--- config.mk ---
export PLATFORM = asap7
export DESIGN_NAME = pe2_controller_flat
export DESIGN_NICKNAME = d
export VERILOG_FILES = /design/src/rtl/pe2_controller_pkg.sv /design/src/rtl/pe2_controller_if.sv /design/src/rtl/pe2_controller_load_sequencer.sv /design/src/rtl/pe2_controller.sv /design/src/flat_wrapper.sv
export SDC_FILE = /design/constraint.sdc
export NUM_CORES = 1
export LEC_CHECK = 0
export BUFFER_PORTS_ARGS = -buffer_cell BUFx2_ASAP7_75t_R
export CORE_MARGIN = 1.5
export CORE_UTILIZATION = 30
export CORNER = BC
export CTS_BUF_LIST = BUFx8_ASAP7_75t_R
export DETAILED_ROUTE_END_ITERATION = 10
export PLACE_DENSITY = 0.64
export SLEW_MARGIN = 20
export SYNTH_ARGS = -nofsm -noshare
export SYNTH_HDL_FRONTEND = slang
export SYNTH_SLANG_ARGS = --single-unit
--- constraint.sdc ---
# times in ps, capacitances in fF
create_clock -name clk -period 169 [get_ports clk]
set_input_delay 0 -clock clk [delete_from_list [all_inputs] [get_ports clk]]
set_output_delay 0 -clock clk [all_outputs]
set_load 5 [all_outputs]
--- src/rtl/pe2_controller_pkg.sv ---
// rtl/pe2_controller_pkg.sv - shared types and constants for the PE2 controller (PE2_CTRL_PERF_EN adds STALL_W)
package pe2_ctrl_pkg;

    localparam int NUM_PE        = 4;
    localparam int NUM_TAPS      = 16;
    localparam int BEATS_PER_WIN = NUM_PE * NUM_TAPS;
    localparam int BEAT_W        = $clog2(BEATS_PER_WIN);
    localparam int TAP_W         = $clog2(NUM_TAPS);
`ifdef PE2_CTRL_PERF_EN
    localparam int STALL_W       = 16;
`endif

    typedef enum logic [2:0] {
        IDLE,
        INIT,
        LOAD,
        CLR,
        MAC,
        WAIT,
        STORE,
        DONE
    } state_e;

    typedef logic [NUM_PE-1:0][NUM_TAPS-1:0] en1_t;

endpackage

--- src/rtl/pe2_controller_if.sv ---
// rtl/pe2_controller_if.sv - CNN-controller/PE2 control bundle (PE2_CTRL_PERF_EN adds stall_cnt)
import pe2_ctrl_pkg::*;

interface pe2_controller_if;
    logic             start;
    logic             busy;
    logic             done;
    logic             load_valid;
    logic             load_ready;
    logic [TAP_W-1:0] sel;
    logic             en0;
    logic             rst0;
    en1_t             en1;
    logic             en2;
    logic             en3;
    logic             rst3;
    logic             cout3;
`ifdef PE2_CTRL_PERF_EN
    logic [STALL_W-1:0] stall_cnt;
`endif

    modport master (
        output start, load_valid, cout3,
        input  busy, done, load_ready, sel, en0, rst0, en1, en2, en3, rst3
`ifdef PE2_CTRL_PERF_EN
        , stall_cnt
`endif
    );

    modport slave (
        input  start, load_valid, cout3,
        output busy, done, load_ready, sel, en0, rst0, en1, en2, en3, rst3
`ifdef PE2_CTRL_PERF_EN
        , stall_cnt
`endif
    );
endinterface

--- src/rtl/pe2_controller_load_sequencer.sv ---
// rtl/pe2_controller_load_sequencer.sv - beat counter and one-hot PE buffer write-enable decoder
module pe2_load_sequencer
    import pe2_ctrl_pkg::*;
(
    input  logic clk,
    input  logic rst,
    input  logic clear_i,
    input  logic accept_i,
    output en1_t en1_o,
    output logic last_beat_o
);

    logic [BEAT_W-1:0] beat_q, beat_d;

    assign last_beat_o = (beat_q == BEAT_W'(BEATS_PER_WIN - 1));

    always_comb begin
        beat_d = beat_q;
        if (clear_i) begin
            beat_d = '0;
        end else if (accept_i) begin
            beat_d = last_beat_o ? '0 : beat_q + 1'b1;
        end
    end

    // Upper beat bits pick the PE, lower bits pick the buffer entry.
    always_comb begin
        en1_o = '0;
        if (accept_i) begin
            en1_o[beat_q[BEAT_W-1:TAP_W]][beat_q[TAP_W-1:0]] = 1'b1;
        end
    end

    always_ff @(posedge clk or posedge rst) begin
        if (rst) begin
            beat_q <= '0;
        end else begin
            beat_q <= beat_d;
        end
    end

endmodule

--- src/rtl/pe2_controller.sv ---
// rtl/pe2_controller.sv - PE2 run sequencer: load, clear, MAC sweep, store per window
// Optional stall counter output enabled by PE2_CTRL_PERF_EN.
module pe2_controller
    import pe2_ctrl_pkg::*;
(
    input  logic            clk,
    input  logic            rst,
    pe2_controller_if.slave ctrl_if
);

    state_e           state_q, state_d;
    logic [TAP_W-1:0] tap_q, tap_d;
    logic             accept;
    logic             last_beat;
    en1_t             en1;

    assign accept = (state_q == LOAD) && ctrl_if.load_valid;

    pe2_load_sequencer u_load_seq (
        .clk         (clk),
        .rst         (rst),
        .clear_i     (state_q == INIT),
        .accept_i    (accept),
        .en1_o       (en1),
        .last_beat_o (last_beat)
    );

    always_comb begin
        state_d = state_q;
        tap_d   = tap_q;
        case (state_q)
            IDLE:  if (ctrl_if.start) state_d = INIT;
            INIT:  state_d = LOAD;
            LOAD:  if (accept && last_beat) state_d = CLR;
            CLR:   state_d = MAC;
            MAC: begin
                if (tap_q == TAP_W'(NUM_TAPS - 1)) begin
                    tap_d   = '0;
                    state_d = WAIT;
                end else begin
                    tap_d = tap_q + 1'b1;
                end
            end
            WAIT:  state_d = STORE;
            // cout3 reflects the count before this cycle's en3 lands.
            STORE: state_d = ctrl_if.cout3 ? DONE : LOAD;
            DONE:  state_d = IDLE;
            default: state_d = IDLE;
        endcase
    end

    always_ff @(posedge clk or posedge rst) begin
        if (rst) begin
            state_q <= IDLE;
            tap_q   <= '0;
        end else begin
            state_q <= state_d;
            tap_q   <= tap_d;
        end
    end

    assign ctrl_if.busy       = (state_q != IDLE);
    assign ctrl_if.done       = (state_q == DONE);
    assign ctrl_if.load_ready = (state_q == LOAD);
    assign ctrl_if.rst3       = (state_q == INIT);
    assign ctrl_if.rst0       = (state_q == CLR);
    assign ctrl_if.en0        = (state_q == MAC);
    assign ctrl_if.sel        = (state_q == MAC) ? tap_q : '0;
    assign ctrl_if.en1        = en1;
    assign ctrl_if.en2        = (state_q == STORE);
    assign ctrl_if.en3        = (state_q == STORE);

`ifdef PE2_CTRL_PERF_EN
    logic [STALL_W-1:0] stall_q, stall_d;

    always_comb begin
        stall_d = stall_q;
        if (state_q == INIT) begin
            stall_d = '0;
        end else if ((state_q == LOAD) && !ctrl_if.load_valid && (stall_q != '1)) begin
            stall_d = stall_q + 1'b1;
        end
    end

    always_ff @(posedge clk or posedge rst) begin
        if (rst) begin
            stall_q <= '0;
        end else begin
            stall_q <= stall_d;
        end
    end

    assign ctrl_if.stall_cnt = stall_q;
`endif

endmodule

--- src/flat_wrapper.sv ---
// flat-port wrapper written by rule: the top's interface ports become plain ports
module pe2_controller_flat import pe2_ctrl_pkg::*;
  (clk, rst, ctrl_if_start, ctrl_if_load_valid, ctrl_if_cout3, ctrl_if_busy, ctrl_if_done, ctrl_if_load_ready, ctrl_if_sel, ctrl_if_en0, ctrl_if_rst0, ctrl_if_en1, ctrl_if_en2, ctrl_if_en3, ctrl_if_rst3);
  pe2_controller_if ctrl_if_i ();
  input  logic clk;
  input  logic rst;
  input wire logic [$bits(ctrl_if_i.start)-1:0] ctrl_if_start;
  input wire logic [$bits(ctrl_if_i.load_valid)-1:0] ctrl_if_load_valid;
  input wire logic [$bits(ctrl_if_i.cout3)-1:0] ctrl_if_cout3;
  output wire logic [$bits(ctrl_if_i.busy)-1:0] ctrl_if_busy;
  output wire logic [$bits(ctrl_if_i.done)-1:0] ctrl_if_done;
  output wire logic [$bits(ctrl_if_i.load_ready)-1:0] ctrl_if_load_ready;
  output wire logic [$bits(ctrl_if_i.sel)-1:0] ctrl_if_sel;
  output wire logic [$bits(ctrl_if_i.en0)-1:0] ctrl_if_en0;
  output wire logic [$bits(ctrl_if_i.rst0)-1:0] ctrl_if_rst0;
  output wire logic [$bits(ctrl_if_i.en1)-1:0] ctrl_if_en1;
  output wire logic [$bits(ctrl_if_i.en2)-1:0] ctrl_if_en2;
  output wire logic [$bits(ctrl_if_i.en3)-1:0] ctrl_if_en3;
  output wire logic [$bits(ctrl_if_i.rst3)-1:0] ctrl_if_rst3;
  assign ctrl_if_i.start = ctrl_if_start;
  assign ctrl_if_i.load_valid = ctrl_if_load_valid;
  assign ctrl_if_i.cout3 = ctrl_if_cout3;
  assign ctrl_if_busy = ctrl_if_i.busy;
  assign ctrl_if_done = ctrl_if_i.done;
  assign ctrl_if_load_ready = ctrl_if_i.load_ready;
  assign ctrl_if_sel = ctrl_if_i.sel;
  assign ctrl_if_en0 = ctrl_if_i.en0;
  assign ctrl_if_rst0 = ctrl_if_i.rst0;
  assign ctrl_if_en1 = ctrl_if_i.en1;
  assign ctrl_if_en2 = ctrl_if_i.en2;
  assign ctrl_if_en3 = ctrl_if_i.en3;
  assign ctrl_if_rst3 = ctrl_if_i.rst3;
  pe2_controller u_core (.clk(clk), .rst(rst), .ctrl_if(ctrl_if_i));
endmodule
==> results of run 1 <==
[timing repair]
action | in CTS | in global routing
pin swaps | 16 | 23
cloned | 4 | 1
setup buffers | 13 | 9
resized for setup | 139 | 25
endpoints found under the hold margin | 15 | 0
hold buffers | 4 | 0
endpoints found under the setup margin | 72 | 77
[worst min-delay path by stage]
stage / depth (start not counted) / end
final: 4 / u_core.u_load_seq.beat_q[1]
after global routing: 4 / u_core.u_load_seq.beat_q[1]
after CTS: 4 / u_core.u_load_seq.beat_q[1]
after detailed placement: 2 / u_core.tap_q[1]
after global placement: 2 / u_core.tap_q[1]
after floorplan: 1 / u_core.state_q[0]
[layer usage]
metal | track usage [%] | part of all wire [%] | vias up | wire (um)
M4 | 2.67 | 11 | 26 | 77
M6 | 0 | 0 | 0 | 0
M5 | 1.69 | 2.8 | 0 | 20
M3 | 13.0 | 48 | 128 | 336
M7 | 0 | 0 | - | 0
M2 | 14.0 | 38 | 1201 | 267
M1 | - | - | 863 | -
[critical path, stage by stage, from the launching register on]
cell and delay [ps]:
DFFASRHQNx1 44, AND2x2 20, AND3x4 25, AND3x4 27, AND4x1 23, BUFx3 17
[final cells by class]
cell class                 count  area (um2)
multi-input combinational    143        15.8
fill                         353        28.8
sequential                    13        4.93
tap                           60        1.75
inverter                      16       0.787
tie                           13       0.569
clock buffer                   3       0.525
timing repair buffer         126        13.2
clock inverter                 1      0.0583
[registers in the layout, indices dropped and copies added (netlist names)]
name,flops
u_core.u_load_seq.beat_q,6
u_core.tap_q,4
u_core.state_q,3
[placed cells by master (no fill, tap or decap), drive strengths merged]
master / count
AND2: 59
AND3: 31
AND4: 10
AO21: 5
AO31: 1
AO32: 1
AOI21: 1
AOI211: 2
BUF: 129
DFFASRHQN: 13
INV: 17
NAND2: 1
NOR2: 8
NOR3: 1
OA21: 4
OAI22: 1
OR3: 6
OR4: 5
OR5: 1
TIEHI: 13
XNOR2: 2
XOR2: 4
[power groups by stage]
stage / Clock [mW] / Sequential [mW] / Combinational (mW)
after floorplan: 0 / 0.199 / 0.492
after global placement: 0 / 0.202 / 0.626
after detailed placement: 0 / 0.203 / 0.628
after CTS: 0.127 / 0.205 / 0.799
after global routing: 0.131 / 0.207 / 0.884
final: 0.126 / 0.204 / 0.855
[cell families after synthesis]
group / Yosys count / share of synthesized area, %
simple gates: 117 / 51.9
buf+inv: 32 / 10.3
compound gates: 15 / 8.83
flops: 13 / 24.1
xor+xnor: 6 / 4.70
other cells: 1 / 0.214
[per-stage QoR]
stage | hold slack, ps | setup WS (ps) | setup TNS [ps] | power, mW
3_3_place_gp | 19.3 | 1.68 | 0 | 0.828
3_5_place_dp | 19.8 | 0.0809 | 0 | 0.831
4_1_cts | 4.56 | -26.3 | -1159 | 1.13
2_1_floorplan | 2.55 | 0.0627 | 0 | 0.690
6_report | 4.81 | -23.9 | -1186 | 1.19
5_1_grt | 5.75 | -27.5 | -1453 | 1.22
==> reports/qor.yml, run 1 <==
syn_area_um2: 20.5
synth-main-ff-cell: "DFFASRHQNx1"
rows: 30
hold_violations: 0
io_buffers: 80
synth_top_area_share_pct: 25.2
place_hpwl_um: 497
min_path_type: "input port to register"
slew_viol_final: 0
yosys-top-cells-count: "AND2x2 (59), AND3x1 (21), INVx1 (15), DFFASRHQNx1 (13), AND4x1 (10)"
worst-setup-path-type: "register to primary output"
fin_cells: 375
crit_end: "ctrl_if_en1[25]"
leakage_nw: 30.1
yosys.area.top_type: "AND2x2"
io_pins: 81
crit-reg2reg-capture: "u_core.tap_q[3]"
num_antenna_cells: 0
post-route-util_pct: 56.6
grt_overflow: 0
tightestPinTransition_ps: 79.7
yosysMostFrequentCell: "AND2x2"
pwr-share-seq_pct: 17.2
cts.sinks: 13
placedCellCount: 342
cts_tree: "done"
crit_fanout: 8
syn_avg_cell_area_um2: 0.111
ctsLongestPathBuffers: 2
clock_skew_ps: 0.855
worst_slack_ps: -23.9
postRouteAntennaNets: 0
drcViolationCount: 0
synth_seq_cells: 13
p_int_uw: 681
track_usage_pct: 6.47
cap_violations: 0
reg2reg_slack_ps: -10
synth_area_leaders: "AND2x2 (25%), DFFASRHQNx1 (24%), AND3x1 (9.0%)"
switchingPower_uw: 504
drive_above_1_share_pct: 70.8
rsz0062_at_grt: "yes"
num_vias: 2218
combPwrFrac_pct: 72.1
path_clk_slew_ps: 9
ys_warn_count: 1
grt_pass1_wl_mm: 1.05
p_clk_share_pct: 10.6
powerDensity_nw_per_um2: 31500
clockRootBuffer: "BUFx8"
ys_seq_area_share_pct: 24.1
hp-start: "ctrl_if_load_valid"
wl_per_cell_um: 1.87
cp-end-kind: "primary output"
clkLatencyLatePin_ps: 33
htreeDepth: 1
violations: "setup timing"
cp.arrival_ps: 193
reg2reg_from: "u_core.state_q[1]"
dr.pass1.iters: 3
required_ps: 169
rr_worst_depth: 6
timing.slew.headroom_pct: 75.1
synth_cell_type_count: 27
place_area_um2: 29.4
finalSetupViolations: 75
die_h_um: 11.3
drt_iter0_drc: 58
vias_per_cell: 5.91
crit_start: "u_core.state_q[2]"
cp-start-kind: "register"
outcome: "finished, violations left"
switching_share_pct: 42.5
post-route-min-period_ps: 193
die_w_um: 11.3
syn_to_final_growth_pct: 83.8
initial_core_util_pct: 30.8
place_congestion: 0.529
core-area_um2: 66.5
syn_inst: 184
max-vdd-ir-drop_v: 0.00838
grt_pass1_vias: 2008
async_reset_ff_share_pct: 100
nNetsFinal: 321
routed_wl_um: 702
fin_crit_sh_pct: 114
grt_max_degree: 20
fmax_mhz: 5180
cts_buffers: 3
fin_area_um2: 37.7
dieArea_um2: 127
(Power assumes the default switching activity.)
==> run 2: changes to the inputs <==
ABC_CLOCK_PERIOD_IN_PS = 169   (was default)
PLACE_DENSITY = default   (was 0.64)
PLACE_DENSITY_LB_ADDON = 0.05   (was default)
==> reports/qor.yml, run 2 (synthesis gave the netlist of run 1 again) <==
drt_iter0_drc: 26  # -55%
powerDensity_nw_per_um2: 29200  # -7.1%
cp-start-kind: "register"
io_pins: 81  # unchanged
cp-end-kind: "primary output"
clockRootBuffer: "BUFx8"
grt_pass1_vias: 2100  # +4.6%
grt_pass1_wl_mm: 1.06  # +0.38%
num_antenna_cells: 0  # unchanged
cp.arrival_ps: 196  # +3 ps
fin_crit_sh_pct: 116  # +2.0 points
rows: 30  # unchanged
worst-setup-path-type: "register to primary output"
place_hpwl_um: 503  # +1.3%
worst_slack_ps: -27.2  # -3.31 ps
max-vdd-ir-drop_v: 0.00762  # -9.1%
post-route-min-period_ps: 196  # +3.31 ps
grt_overflow: 0  # unchanged
layout_common_cells: "BUFx3 (60), BUFx6f (54), AND2x4 (44), AND2x2 (15), AND3x4 (15)"
fmax_mhz: 5100  # -1.7%
rr_worst_depth: 6  # unchanged
nFillCells: 365  # +3.4%
grt_max_degree: 16  # -20%
dr.pass1.iters: 2  # -1
crit_slowest_cell: "DFFASRHQNx1"
layout_commonest_cell: "BUFx3"
clkLatencyLatePin_ps: 33  # about the same
leakage_nw: 36.2  # +20%
drcViolationCount: 0  # unchanged
regMostFlops: "u_core.u_load_seq.beat_q"
min_path_type: "input port to register"
wl_per_cell_um: 1.94  # +3.6%
required_ps: 169  # about the same
vias_per_cell: 5.95  # +0.64%
cts_tree: "done"
die_h_um: 11.3  # unchanged
initial_core_util_pct: 30.8  # unchanged
tightestPinTransition_ps: 83.5  # +3.82 ps
slew_viol_final: 0  # unchanged
path_clk_slew_ps: 9  # about the same
nNetsFinal: 327  # +1.9%
outcome: "finished, violations left"
crit_top_cell: "AND3x4"
fin_area_um2: 42.1  # +12%
routed_wl_um: 739  # +5.3%
largest_reg_flops: 6  # unchanged
rsz0062_at_grt: "yes"
fin_cells: 381  # +1.6%
holdPathStages: 4  # unchanged
critPathMaxStageDelay_ps: 44  # about the same
timing.slew.headroom_pct: 73.9  # -1.2 points
die_w_um: 11.3  # unchanged
syn_to_final_growth_pct: 105
core-area_um2: 66.5  # unchanged
place_congestion: 0.535  # +1.0%
dp_slack_ps: -2.19  # -2.27 ps
placedCellCount: 345  # +0.88%
crit_buf_inv: 1  # unchanged
violations: "setup timing"
ctsLongestPathBuffers: 2  # unchanged
place_area_um2: 29.6  # +0.69%
timing.critical_path.depth: 5  # unchanged
reg_top3: "u_core.u_load_seq.beat_q: 6 flops, u_core.tap_q: 4 flops, u_core.state_q: 3 flops"
hold_violations: 0  # unchanged
cap_violations: 0  # unchanged
io_buffers: 80  # unchanged
dieArea_um2: 127  # unchanged
crit_fanout: 8  # unchanged
drive_above_1_share_pct: 73.5  # +2.7 points
cts.sinks: 13  # unchanged
track_usage_pct: 6.46  # -0.010 points
num_vias: 2268  # +2.3%
cp_top_family: "simple AND/OR/NAND/NOR gates"
postRouteAntennaNets: 0  # unchanged
clock_skew_ps: 1.03  # +0.173 ps
finalSetupViolations: 77  # +2.7%
cts_buffers: 3  # unchanged
htreeDepth: 1  # unchanged
crit_chain: "AND2x2, AND3x4, AND3x4, AND4x1, BUFx3"
run 2: path summary, 6_finish.rpt:
check	startpoint	end	slack, ps
max	u_core.state_q[2]	ctrl_if_en1[9]	-27
min	ctrl_if_load_valid	u_core.u_load_seq.beat_q[1]	5
max reg2reg	u_core.state_q[1]	u_core.tap_q[3]	-13
min reg2reg	u_core.tap_q[3]	u_core.tap_q[3]	56
max in group asynchronous	rst	u_core.u_load_seq.beat_q[0]	145
min in group asynchronous	rst	u_core.tap_q[1]	8
run 2: cell type report:
class                   instances  area (um2)  share of cell area (%)
inverters                      16       0.831                    1.97
well taps                      60        1.75                    4.16
repair buffers                132        15.0                    35.6
flip-flops and latches         13        4.93                    11.7
clock inverters                 1      0.0437                   0.104
multi-input cells             143        18.5                    43.9
tie cells                      13       0.569                    1.35
clock buffers                   3       0.525                    1.25
run 2: metal layers:
layer | vias up | GRT usage, % | wire length (um)
M7 | - | 0 | 0
M6 | 0 | 0 | 0
M5 | 0 | 1.73 | 27
M4 | 42 | 2.28 | 57
M3 | 126 | 14.0 | 382
M2 | 1225 | 13.2 | 272
M1 | 875 | - | -
run 2: worst register-to-register path, delay by kind of cell, from the launching register on:
| kind | cells | stage delay (ps) |
|---|---|---|
| simple gates | 2 | 51 |
| buf+inv | 3 | 41 |
| flops | 1 | 51 |
| xor+xnor | 1 | 25 |
run 2: repair_timing:
item | in CTS | in global routing
endpoints found under the hold margin | 15 | 0
gates cloned | 4 | 1
pin swaps | 12 | 50
endpoints found under the setup margin | 71 | 75
hold buffers | 4 | 0
setup buffers | 9 | 14
gates resized for setup | 155 | 108
run 2: metrics by stage:
step	total power, mW	hold WS (ps)	setup TNS, ps	utilization, %
3_3_place_gp	0.839	21.0	-3.06	44.5
4_1_cts	1.09	4.93	-1170	54.1
6_report	1.23	4.78	-1381	63.3
5_1_grt	1.27	6.08	-1615	63.3
3_5_place_dp	0.838	21.8	-8.64	44.5
2_1_floorplan	0.690	2.55	0	-
run 2: where the power goes:
group	internal, mW	total [mW]	switching (mW)
Combinational	0.456	0.896	0.440
Sequential	0.159	0.212	0.0537
Clock	0.0815	0.122	0.0409
Total	0.696	1.23	0.534
==> run 3: changes to the inputs <==
CORE_MARGIN = 1   (was 1.5)
CORE_UTILIZATION = 44   (was 30)
==> reports/qor.yml, run 3 (synthesis gave the netlist of run 1 again) <==
num_antenna_cells: 0  # unchanged
syn_to_final_growth_pct: 88.8
path_clk_slew_ps: 9  # about the same
drcViolationCount: 0  # unchanged
clockRootBuffer: "BUFx8"
postRouteAntennaNets: 0  # unchanged
largest_reg_flops: 6  # unchanged
slew_viol_final: 0  # unchanged
max-vdd-ir-drop_v: 0.00925  # +22%
required_ps: 169  # about the same
outcome: "finished, violations left"
drive_above_1_share_pct: 73.8  # +0.30 points
num_vias: 2357  # +3.9%
post-route-util_pct: 88.4  # +25 points
ff_latch_area_um2: 4.93  # unchanged
reg2reg_from: "u_core.state_q[1]"
layout_commonest_cell: "BUFx3"
drt_iter0_drc: 48  # +85%
place_congestion: 0.535  # unchanged
grt_util_m4_pct: 3.78  # +1.5 points
die_w_um: 8.82  # -22%
reg_top3: "u_core.u_load_seq.beat_q: 6 flops, u_core.tap_q: 4 flops, u_core.state_q: 3 flops"
cp-end-kind: "primary output"
grt_overflow: 0  # unchanged
power_mw: 1.25  # +1.2%
cts_buffers: 3  # unchanged
clkLatencyLatePin_ps: 33  # about the same
wl_per_cell_um: 1.99  # +2.8%
grt_pass1_wl_um: 982  # -7.0%
crit-reg2reg-capture: "u_core.tap_q[3]"
rr_worst_depth: 6  # unchanged
post-route-min-period_ps: 198  # +1.87 ps
cp-start-kind: "register"
clock_skew_ps: 1.05  # +0.0228 ps
worst-setup-path-type: "register to primary output"
track_usage_pct: 9.79  # +3.3 points
fin_crit_sh_pct: 117  # +1.1 points
dieArea_um2: 77.8  # -39%
htreeDepth: 1  # unchanged
io_buffers: 80  # unchanged
die_h_um: 8.82  # -22%
regMostFlops: "u_core.u_load_seq.beat_q"
io_pins: 81  # unchanged
violations: "setup timing"
critPathMaxStageDelay_ps: 53  # +9 ps
multi_input_area_um2: 16.9  # -8.4%
leakage_nw: 31.6  # -13%
hold_violations: 0  # unchanged
ctsLongestPathBuffers: 2  # unchanged
nFillCells: 155  # -58%
vias_per_cell: 6.46  # +8.5%
timing.slew.headroom_pct: 74.7  # +0.82 points
fmax_mhz: 5050  # -0.95%
busiest_layer: "M3"
tightestPinTransition_ps: 80.9  # -2.61 ps
worst_slack_ps: -29.1  # -1.87 ps
grt_max_degree: 14  # -2
finalSetupViolations: 79  # +2.6%
reg2reg_slack_ps: -14  # about the same
fin_setup_tns_ps: -1389  # -7.87 ps
initial_core_util_pct: 46.8  # +16 points
place_hpwl_um: 441  # -12%
dr.pass1.iters: 3  # +1
cap_violations: 0  # unchanged
powerDensity_nw_per_um2: 32200  # +10%
nNetsFinal: 323  # -1.2%
rsz0062_at_grt: "yes"
layout_common_cells: "BUFx3 (55), AND2x2 (43), BUFx6f (40), BUFx2 (27), AND2x4 (16)"
grt_use_m2_pct: 19.8  # +6.6 points
crit_chain: "INVx5, BUFx6f, AND4x1, AND2x2, AND3x1, BUFx3"
crit_slowest_cell: "DFFASRHQNx1"
grt_use_m3_pct: 21.1  # +7.1 points
cts_tree: "done"
rows: 24  # -20%
grt_pass1_vias: 2049  # -2.4%
min_path_type: "input port to asynchronous set/reset pin"
routed_wl_um: 728  # -1.5%
crit_fanout: 4  # -4
cts.sinks: 13  # unchanged
core-area_um2: 43.7  # -34%
cp.arrival_ps: 198  # +2 ps
==> run 3: cell types whose count changed in the layout (fill, tap and decap cells not counted), moves of 2 or more <==
| cell | before | now |
|---|---|---|
| AND2x2 | 15 | 43 |
| BUFx6f | 54 | 40 |
| INVx2 | 5 | 3 |
| BUFx4f | 8 | 5 |
| NOR2x1 | 5 | 2 |
| AND2x4 | 44 | 16 |
| BUFx2 | 9 | 27 |
| NOR2x2 | 3 | 6 |
| BUFx3 | 60 | 55 |
==> run 3: routing by layer <==
| layer | wire [um] | share of wire [%] |
|---|---|---|
| M7 | 0 | 0 |
| M6 | 0 | 0 |
| M5 | 31 | 4.3 |
| M4 | 73 | 10 |
| M3 | 376 | 52 |
| M2 | 246 | 34 |
==> run 3: cell type report <==
type	instances	share of cell area, %
clock buffer	3	1.36
tie	13	1.47
sequential	13	12.7
tap	48	3.62
multi-input combinational	143	43.7
timing repair buffer	128	34.8
clock inverter	1	0.113
inverter	16	2.15
==> run 3: what timing repair did <==
item / in CTS / in global routing
hold buffers: 4 / 0
setup buffers: 14 / 4
pin swaps: 13 / 29
resized for setup: 126 / 64
endpoints found under the hold margin: 15 / 0
endpoints found under the setup margin: 75 / 79
cloned: 4 / 1
==> run 3: worst max-delay path: cells and delay by family (launching register included) <==
kind / cells / cell delay, ps
simple gates: 3 / 67
flops: 1 / 53
buf+inv: 3 / 43
==> run 3: worst max-delay path by stage <==
stage | startpoint | to | slack, ps | cells after the start
global route | u_core.state_q[1] | ctrl_if_en1[15] | -31 | 6
global placement | u_core.u_load_seq.beat_q[1] | ctrl_if_en1[47] | -3 | 6
detailed placement | u_core.u_load_seq.beat_q[1] | ctrl_if_en1[47] | -5 | 6
finish | u_core.state_q[1] | ctrl_if_en1[47] | -29 | 6
CTS | u_core.state_q[1] | ctrl_if_en1[47] | -24 | 6
floorplan | u_core.state_q[1] | u_core.tap_q[3] | 0.06 | 6
==> run 3: power by group <==
part | internal, mW | switching, mW | total, mW
clock network | 0.0816 | 0.0418 | 0.123
logic | 0.465 | 0.449 | 0.913
registers | 0.158 | 0.0503 | 0.209
total | 0.705 | 0.541 | 1.25
==> run 3: metrics by stage <==
step	area (um2)	hold slack [ps]	setup WS (ps)	cells
after floorplan	21.1	2.55	0.0627	196
after global placement	29.2	18.9	-3.22	334
after detailed placement	29.2	19.2	-4.68	334
after CTS	35.4	5.17	-24.4	360
after global routing	38.7	9.34	-30.8	365
final	38.7	7.93	-29.1	365
